==> src/rtl/lab_06_serializer.sv <==
// Parallel-to-serial stage feeding the lab 06 sequence detector's `a` input.
// Optional even-parity trailer bit is enabled by defining LAB06_SER_PARITY_EN.
module lab_06_serializer #(
    parameter int WIDTH     = 8,
    parameter bit MSB_FIRST = 1'b1
) (
    input  logic             clk,
    input  logic             reset,
    input  logic [WIDTH-1:0] din,
    input  logic             load_valid,
    output logic             load_ready,
    output logic             a,
    output logic             a_valid,
    output logic             busy,
    output logic             done
);

`ifdef LAB06_SER_PARITY_EN
    localparam int FRAME = WIDTH + 1;
`else
    localparam int FRAME = WIDTH;
`endif
    localparam int CW = $clog2(FRAME + 1);

    // cnt_q counts bits already placed on `a`; reaching FRAME-1 means the next bit is the last.
    localparam logic [CW-1:0] CNT_LAST_M1 = CW'(FRAME - 1);
    localparam logic [CW-1:0] CNT_ONE     = CW'(1);
`ifdef LAB06_SER_PARITY_EN
    localparam logic [CW-1:0] CNT_PARITY  = CW'(WIDTH);
`endif

    typedef enum logic {
        IDLE,
        SHIFT
    } state_t;

    state_t           state_q, state_d;
    logic [WIDTH-1:0] sr_q, sr_d;
    logic [CW-1:0]    cnt_q, cnt_d;
    logic             a_q, a_d;
    logic             a_valid_q, a_valid_d;
    logic             done_q, done_d;
`ifdef LAB06_SER_PARITY_EN
    logic             par_q, par_d;
`endif
    logic             accept;

    always_ff @(posedge clk) begin
        if (reset) begin
            state_q   <= IDLE;
            sr_q      <= '0;
            cnt_q     <= '0;
            a_q       <= 1'b0;
            a_valid_q <= 1'b0;
            done_q    <= 1'b0;
`ifdef LAB06_SER_PARITY_EN
            par_q     <= 1'b0;
`endif
        end else begin
            state_q   <= state_d;
            sr_q      <= sr_d;
            cnt_q     <= cnt_d;
            a_q       <= a_d;
            a_valid_q <= a_valid_d;
            done_q    <= done_d;
`ifdef LAB06_SER_PARITY_EN
            par_q     <= par_d;
`endif
        end
    end

    // done_q marks the last frame bit on `a`, which is exactly the reload window.
    assign load_ready = (state_q == IDLE) || done_q;
    assign accept     = load_valid && load_ready;

    always_comb begin
        state_d = state_q;
        case (state_q)
            IDLE:    if (accept) state_d = SHIFT;
            SHIFT:   if (done_q && !accept) state_d = IDLE;
            default: state_d = IDLE;
        endcase
    end

    always_comb begin
        a_d       = 1'b0;
        a_valid_d = 1'b0;
        done_d    = 1'b0;
        sr_d      = '0;
        cnt_d     = '0;
`ifdef LAB06_SER_PARITY_EN
        par_d     = 1'b0;
`endif
        if (accept) begin
            a_valid_d = 1'b1;
            cnt_d     = CNT_ONE;
            if (MSB_FIRST) begin
                a_d  = din[WIDTH-1];
                sr_d = din << 1;
            end else begin
                a_d  = din[0];
                sr_d = din >> 1;
            end
`ifdef LAB06_SER_PARITY_EN
            par_d = ^din;
`endif
        end else if ((state_q == SHIFT) && !done_q) begin
            a_valid_d = 1'b1;
            cnt_d     = cnt_q + CNT_ONE;
            done_d    = (cnt_q == CNT_LAST_M1);
            if (MSB_FIRST) begin
                a_d  = sr_q[WIDTH-1];
                sr_d = sr_q << 1;
            end else begin
                a_d  = sr_q[0];
                sr_d = sr_q >> 1;
            end
`ifdef LAB06_SER_PARITY_EN
            par_d = par_q;
            if (cnt_q == CNT_PARITY) a_d = par_q;
`endif
        end
    end

    assign a       = a_q;
    assign a_valid = a_valid_q;
    assign done    = done_q;
    assign busy    = (state_q == SHIFT);

endmodule

==> config.mk <==
export PLATFORM = ihp-sg13g2
export DESIGN_NAME = lab_06_serializer
export DESIGN_NICKNAME = d
export VERILOG_FILES = /design/src/rtl/lab_06_serializer.sv
export SDC_FILE = /design/constraint.sdc
export NUM_CORES = 1
export LEC_CHECK = 0
export BUFFER_PORTS_ARGS = -buffer_cell sg13g2_buf_2
export CAP_MARGIN = 30
export CELL_PAD_IN_SITES_DETAIL_PLACEMENT = 0
export CELL_PAD_IN_SITES_GLOBAL_PLACEMENT = 1
export CORE_AREA = 35 35 98 101
export CTS_CLUSTER_DIAMETER = 60
export DETAILED_ROUTE_END_ITERATION = 7
export DIE_AREA = 0 0 133 136
export GPL_TIMING_DRIVEN = 0
export HOLD_SLACK_MARGIN = 0.08
export PLACE_DENSITY_LB_ADDON = 0.2
export SLEW_MARGIN = 20
export SYNTH_ARGS = -nofsm -noshare
export SYNTH_HDL_FRONTEND = slang
export SYNTH_SLANG_ARGS = --single-unit
==> constraint.sdc <==
create_clock -name clk -period 1.5 [get_ports clk]
set_input_delay 0.3 -clock clk [delete_from_list [all_inputs] [get_ports clk]]
set_output_delay 0.3 -clock clk [all_outputs]
set_load 0.03 [all_outputs]
## Word-level counts from Yosys, hierarchy flattened

Cells that the tools add are included.

- $add $sub $neg: 1
- Equality and inequality tests: 1
- Mux-type cells: 11
- Bitwise operators: 2
- Reduce and logical (&&, ||, !) cells: 8

Operators by type and width:

| kind | count |
|---|---|
| 8-bit 2-to-1 mux | 2 |
| 1-bit 2-to-1 mux | 8 |
| 4-bit by 1-bit adder with 4-bit output, second input constant | 1 |
| 4-bit by 3-bit == test with 1-bit output, second input constant | 1 |
| 1-bit logical AND | 3 |
| 3-bit OR reduction | 1 |
| 1-bit zero test | 2 |
| 1-bit NOT | 2 |
| 1-bit case mux with 2 select lines | 1 |
| 2-bit OR reduction | 1 |
| 1-bit logical OR | 1 |

- Register bits: 16
- Bits of input ports: 11
- Word-level logic and storage cells: 31

## Logic depth before layout (Yosys ltp)

Gate-level depths: netlist of the first run.

- Depth after elaboration: 7
- Mapped depth: 4
- Gate-level depth less buffers: 3

## Worst setup path before layout of the first run

Ideal clock, no wire load.

- Path type: register to output
- Start: register done_q (netlist: done)
- End: output load_ready
- Data arrival time: 0.519 ns
- Data required time: 1.200 ns
- Path slack: 0.681 ns
- Cell stages (with the launch flop): 3
- Path buffers: 1
- Cells stage by stage: dfrbpq_1 -> nand2b_1 -> buf_2

- Word-level cells in the longest chain between the ends: 1

RTL lines:

| item | RTL line | source |
|---|---|---|
| from (decl) | 42 | `logic done_q, done_d;` |
| from (signal assigned) | 65 | `done_q <= done_d;` |
| 1-bit logical OR | 73 | `assign load_ready = (state_q == IDLE) \|\| done_q;` |
| to (decl) | 11 | `output logic load_ready,` |

Every way passes these cells.

## Worst setup path in the final report of the first run

Same ends and word-level chain as after synthesis.

==> results of run 1 <==
-- power groups by stage --
stage                     Combinational, mW  Sequential, mW  Clock (mW)
after global placement               0.0484           0.531           0
after CTS                            0.0500           0.519       0.117
after global routing                 0.0557           0.518       0.128
after floorplan                      0.0258           0.533           0
after detailed placement             0.0498           0.531           0
final                                0.0492           0.520       0.113
-- through the flow --
step	cells	utilization (%)	worst slack [ns]	area [um2]	total power [mW]
finish	90	35.26	0.3184	1341	0.6816
global placement	84	33.97	0.6054	1292	0.5789
detailed placement	87	34.54	0.4834	1314	0.5804
CTS	90	35.26	0.2986	1341	0.6859
global route	90	35.26	0.2341	1341	0.7016
floorplan	69	-	0.6814	1156	0.5585
-- metal layers --
metal   global-route usage (%)  wire length [um]  vias up
Metal5                       0                 0        -
Metal4                       0                 0        0
Metal3                   2.638               843        0
Metal2                   3.550              1040      153
Metal1                       -                 -      244
-- final timing paths --
path / cells after the start / startpoint / to
worst max register to register: 5 / done / sr_q[2]
worst min-delay path: 2 / reset / busy
worst min register to register: 1 / cnt_q[3] / done
worst max-delay path: 4 / done / load_ready
-- Yosys cell counts --
cell type	n
inv_1	8
buf_2	1
a21oi_1	1
nor3_2	1
xnor2_1	1
or2_1	1
nor2_1	3
nand2_1	2
and3_1	1
buf_4	1
dfrbpq_1	14
buf_1	1
nand3_1	8
nor2b_2	1
nand2b_1	1
o21ai_1	8
tiehi	1
xor2_1	2
-- cells by family after synthesis --
group | after synthesis
other | 1
XOR/XNOR | 3
flip-flops | 14
buffers and inverters | 11
AND/OR/NAND/NOR | 18
AO/OA/AOI/OAI | 9
-- flip-flops by register name (all words and copies together), names as in the netlist --
register	count
cnt_q	4
sr_q	7
done	1
a	1
busy	1
-- worst max-delay path: stages (launching register included) --
cell and delay [ns]:
dfrbpq_1 0.20, nand2b_1 0.09, buf_2 0.10, buf_1 0.16, buf_2 0.16
-- final cells by class --
type                            instances  share of cell area [%]
Tie cell                               14                   7.578
Inverter                                8                   3.248
Multi-Input combinational cell         30                   21.92
Timing Repair Buffer                   18                   11.77
Buffer                                  3                   2.300
Clock buffer                            3                   2.030
Sequential cell                        14                   51.15
==> qor.yml, run 1 <==
status: "complete, no violations"
dr_total_vias: 397
grt_pass1_vias: 427
finalSetupViolCount: 0
cts_tree: "done"
synth_area_leaders: "dfrbpq_1 65%, nand3_1 6.8%, o21ai_1 6.8%, inv_1 4.1%, xor2_1 2.7%"
p_int_mw: 0.5765
startpoint_type: "flop"
place_congestion: 0.4866
yosysTopAreaCell: "dfrbpq_1"
die_area_mm2: 0.01809
drc: 0
nets: 103
ys_seq_area_share_pct: 64.62
tns_ns: 0
synth_seq_cells: 14
hold_class: "input port to flop"
drt-initial-drc-count: 12
root_buffer: "buf_2"
initial_core_util_pct: 27.91
fillers: 259
htree_levels: 1
avgViaCountPerCell: 4.411
firstDrtPassIters: 2
multiInputGateArea_um2: 293.9
routed_wl_um: 1884
pwr-share-clk_pct: 16.6
maxSlewViolCount: 0
synth_cells: 56
required_ns: 1.20
drtAntennaViolNets: 0
rsz0062_at_grt: "false"
final_cell_mix: "19 x buf_2, 14 x dfrbpq_1, 14 x tiehi"
cts_buffer_depth: 2
vdd_ir_drop_max_v: 0.003772
regArea_um2: 685.8
grt_usage_pct: 1.522
synth_mux_area_share_pct: 0
synth_compound_area_share_pct: 7.692
wl_per_cell_um: 20.93
synth_top_area_share_pct: 64.62
netlist_area_mm2: 0.001061
drv_fanout: 0
yosys.area_share.simple_pct: 15.90
slew_headroom_pct: 93.16
power_frac_seq_pct: 76.2
hold_viol: 0
leakage_nw: 156.0
final_common_cell: "buf_2"
power.density_mw_per_mm2: 508.4
cp_max_fo: 8
clock_latency_ns: 0.17
endpoint_kind: "primary output"
drive_above_1_share_pct: 24.44
rrSetupSlack_ns: 0.56
clock.fmax_ghz: 0.8463
swShare_pct: 15.41
fin_crit_ns: 1.182
port_buffers: 15
grt_overflow_total: 0
grt_pass1_wl_um: 2808
ios: 16
taps: 0
clkTransAtPathRegs_ns: 0.08
synth_comb_area_leader: "simple AND/OR/NAND/NOR gates"
period_share_pct: 78.77
worst_pin_slew_ns: 0.1715
die_h_um: 136
die_x_um: 133
ys_warn_count: 1
area_growth_syn_to_layout_pct: 26.32
numCtsBuffers: 3
clkSinkCount: 14
antenna_cells: 0
rows: 16
syn_avg_cell_area_um2: 18.95
critPathKind: "flop to primary output"
postCtsSetupBuffers: 0
arrival_ns: 0.88
hpwl_um: 1584
grt_max_degree: 9
antenna_found_initial: 0
max_cap_viol_count: 0
core-area_mm2: 0.003803
holdWs_ns: 0.2460
power_frac_comb_pct: 7.2
ys_types: 18
holdBufCountCts: 0
p_sw_mw: 0.1050
post_cts_resized: 0
synth-xor-area-share_pct: 4.103
finClkSkew_ns: 0.002080
(Power assumes the default switching activity.)
==> run 2, diff against run 1 <==
==> constraint.sdc (replaced) <==
create_clock -name clk -period 1.1 [get_ports clk]
set_input_delay 0.22 -clock clk [delete_from_list [all_inputs] [get_ports clk]]
set_output_delay 0.22 -clock clk [all_outputs]
set_load 0.03 [all_outputs]
==> qor.yml, run 2 (synthesis gave the netlist of run 1 again) <==
status: "complete, no violations"
tns_ns: 0  # unchanged
top_register: "sr_q"
largest_reg_flops: 7  # unchanged
die_h_um: 136  # unchanged
top_regs: "sr_q (7), cnt_q (4)"
initial_core_util_pct: 27.91  # unchanged
ios: 16  # unchanged
wl_metal2_um: 1057  # +1.6%
regArea_um2: 685.8  # unchanged
rrSetupSlack_ns: 0.16  # -0.40 ns
final_common_cell: "buf_2"
place_congestion: 0.4866  # unchanged
max_cap_viol_count: 0  # unchanged
root_buffer: "buf_2"
cts_tree: "done"
drive_above_1_share_pct: 25.56  # +1.1 points
fin_crit_ns: 1.009
endpoint_kind: "primary output"
routed_wl_um: 1895  # +0.58%
htree_levels: 1  # unchanged
multiInputGateArea_um2: 293.9  # unchanged
metal3_length_um: 837  # -0.71%
grt_usage_pct: 1.522  # unchanged
finClkSkew_ns: 0.0005348  # -0.001546 ns
min_from: "reset"
antenna_found_initial: 0  # unchanged
holdPathStages: 2  # unchanged
fin_ws_ns: 0.09053  # -0.2279 ns
wl_per_cell_um: 21.06  # +0.58%
critPathKind: "flop to primary output"
clkTransAtPathRegs_ns: 0.08  # about the same
cp_max_fo: 8  # unchanged
wl_metal4_um: 0  # unchanged
rows: 16  # unchanged
vdd_ir_drop_max_v: 0.005149  # +37%
die_area_mm2: 0.01809  # unchanged
maxSlewViolCount: 0  # unchanged
r2r_end: "sr_q[2]"
antenna_cells: 0  # unchanged
grt_overflow_total: 0  # unchanged
reg2reg_depth: 5  # unchanged
final_cell_mix: "18 x buf_2, 14 x dfrbpq_1, 14 x tiehi"
drv_fanout: 0  # unchanged
dr_total_vias: 398  # +0.25%
grt_pass1_vias: 427  # unchanged
slew_headroom_pct: 93.05  # -0.11 points
rsz0062_at_grt: "false"
core-area_mm2: 0.003803  # unchanged
drt-initial-drc-count: 14  # +2
worst_pin_slew_ns: 0.1743  # +0.002765 ns
required_ns: 0.88  # -0.32 ns
pre_cts_ws_ns: 0.1634  # -0.3200 ns
startpoint_type: "flop"
port_buffers: 15  # unchanged
nets: 103  # unchanged
die_x_um: 133  # unchanged
drc: 0  # unchanged
power.density_mw_per_mm2: 687.9  # +35%
cts_buffer_depth: 2  # unchanged
clkSinkCount: 14  # unchanged
hold_viol: 0  # unchanged
area_growth_syn_to_layout_pct: 27.52
leakage_nw: 155.2  # -0.53%
clock_latency_ns: 0.17  # about the same
clock.fmax_ghz: 0.9906
min_to: "busy"
r2r_start: "done"
arrival_ns: 0.79  # -0.09 ns
drtAntennaViolNets: 0  # unchanged
hold_class: "input port to flop"
grt_max_degree: 9  # unchanged
firstDrtPassIters: 3  # +1
postCtsSetupBuffers: 0  # unchanged
taps: 0  # unchanged
period_share_pct: 91.77
hpwl_um: 1584  # unchanged
numCtsBuffers: 3  # unchanged
grt_pass1_wl_um: 2808  # unchanged
avgViaCountPerCell: 4.422  # +0.25%
fillers: 261  # +0.77%
finalSetupViolCount: 0  # unchanged
run 2: changes by cell type in the layout (fill, tap and decap cells not counted):
cell / previous run / this run
buf_2: 19 / 18
buf_4: 1 / 3
buf_1: 4 / 3
run 2: worst max path at each step:
stage / cells past startpoint / from / slack, ns / to
2_1_floorplan: 4 / busy / 0.31 / done
3_3_place_gp: 4 / load_valid / 0.29 / sr_q[2]
3_5_place_dp: 5 / reset / 0.16 / sr_q[2]
4_1_cts: 4 / done / 0.05 / load_ready
5_1_grt: 4 / done / 0.03 / load_ready
6_report: 4 / done / 0.09 / load_ready
run 2: critical path: stages (launching register included):
cell	delay [ns]
dfrbpq_1	0.20
nand2b_1	0.09
buf_2	0.10
buf_4	0.11
buf_4	0.12
run 2: what timing repair did:
item,in CTS,in global routing
hold buffers,0,0
gates resized for setup,2,1
setup endpoints to repair,1,1
run 2: through the flow:
stage                     area [um2]  hold WS, ns  utilization, %  power (mW)  cells
after floorplan                 1156       0.2584               -      0.7616     69
after global placement          1292       0.2669           33.97      0.7894     84
after detailed placement        1314       0.2640           34.54      0.7914     87
after CTS                       1348       0.1629           35.45      0.9370     90
after global routing            1354       0.1595           35.59      0.9596     90
final                           1354       0.1679           35.59      0.9311     90
run 2: cell type report:
| class | instances | area share, % |
|---|---|---|
| Sequential cell | 14 | 50.67 |
| Tie cell | 14 | 7.507 |
| Clock buffer | 3 | 2.011 |
| Inverter | 8 | 3.217 |
| Multi-Input combinational cell | 30 | 21.72 |
| Timing Repair Buffer | 18 | 12.60 |
| Buffer | 3 | 2.279 |
run 2: metal layers:
| layer | share of wire, % | track usage (%) | vias up |
|---|---|---|---|
| Metal4 | 0 | 0 | 0 |
| Metal1 | - | - | 244 |
| Metal2 | 56 | 3.550 | 154 |
| Metal3 | 44 | 2.638 | 0 |
| Metal5 | 0 | 0 | - |
run 2: power by group:
part,total (mW),switching [mW],internal [mW]
clock network,0.153,0.0974,0.0550
logic,0.0700,0.0394,0.0305
registers,0.709,0.00535,0.703
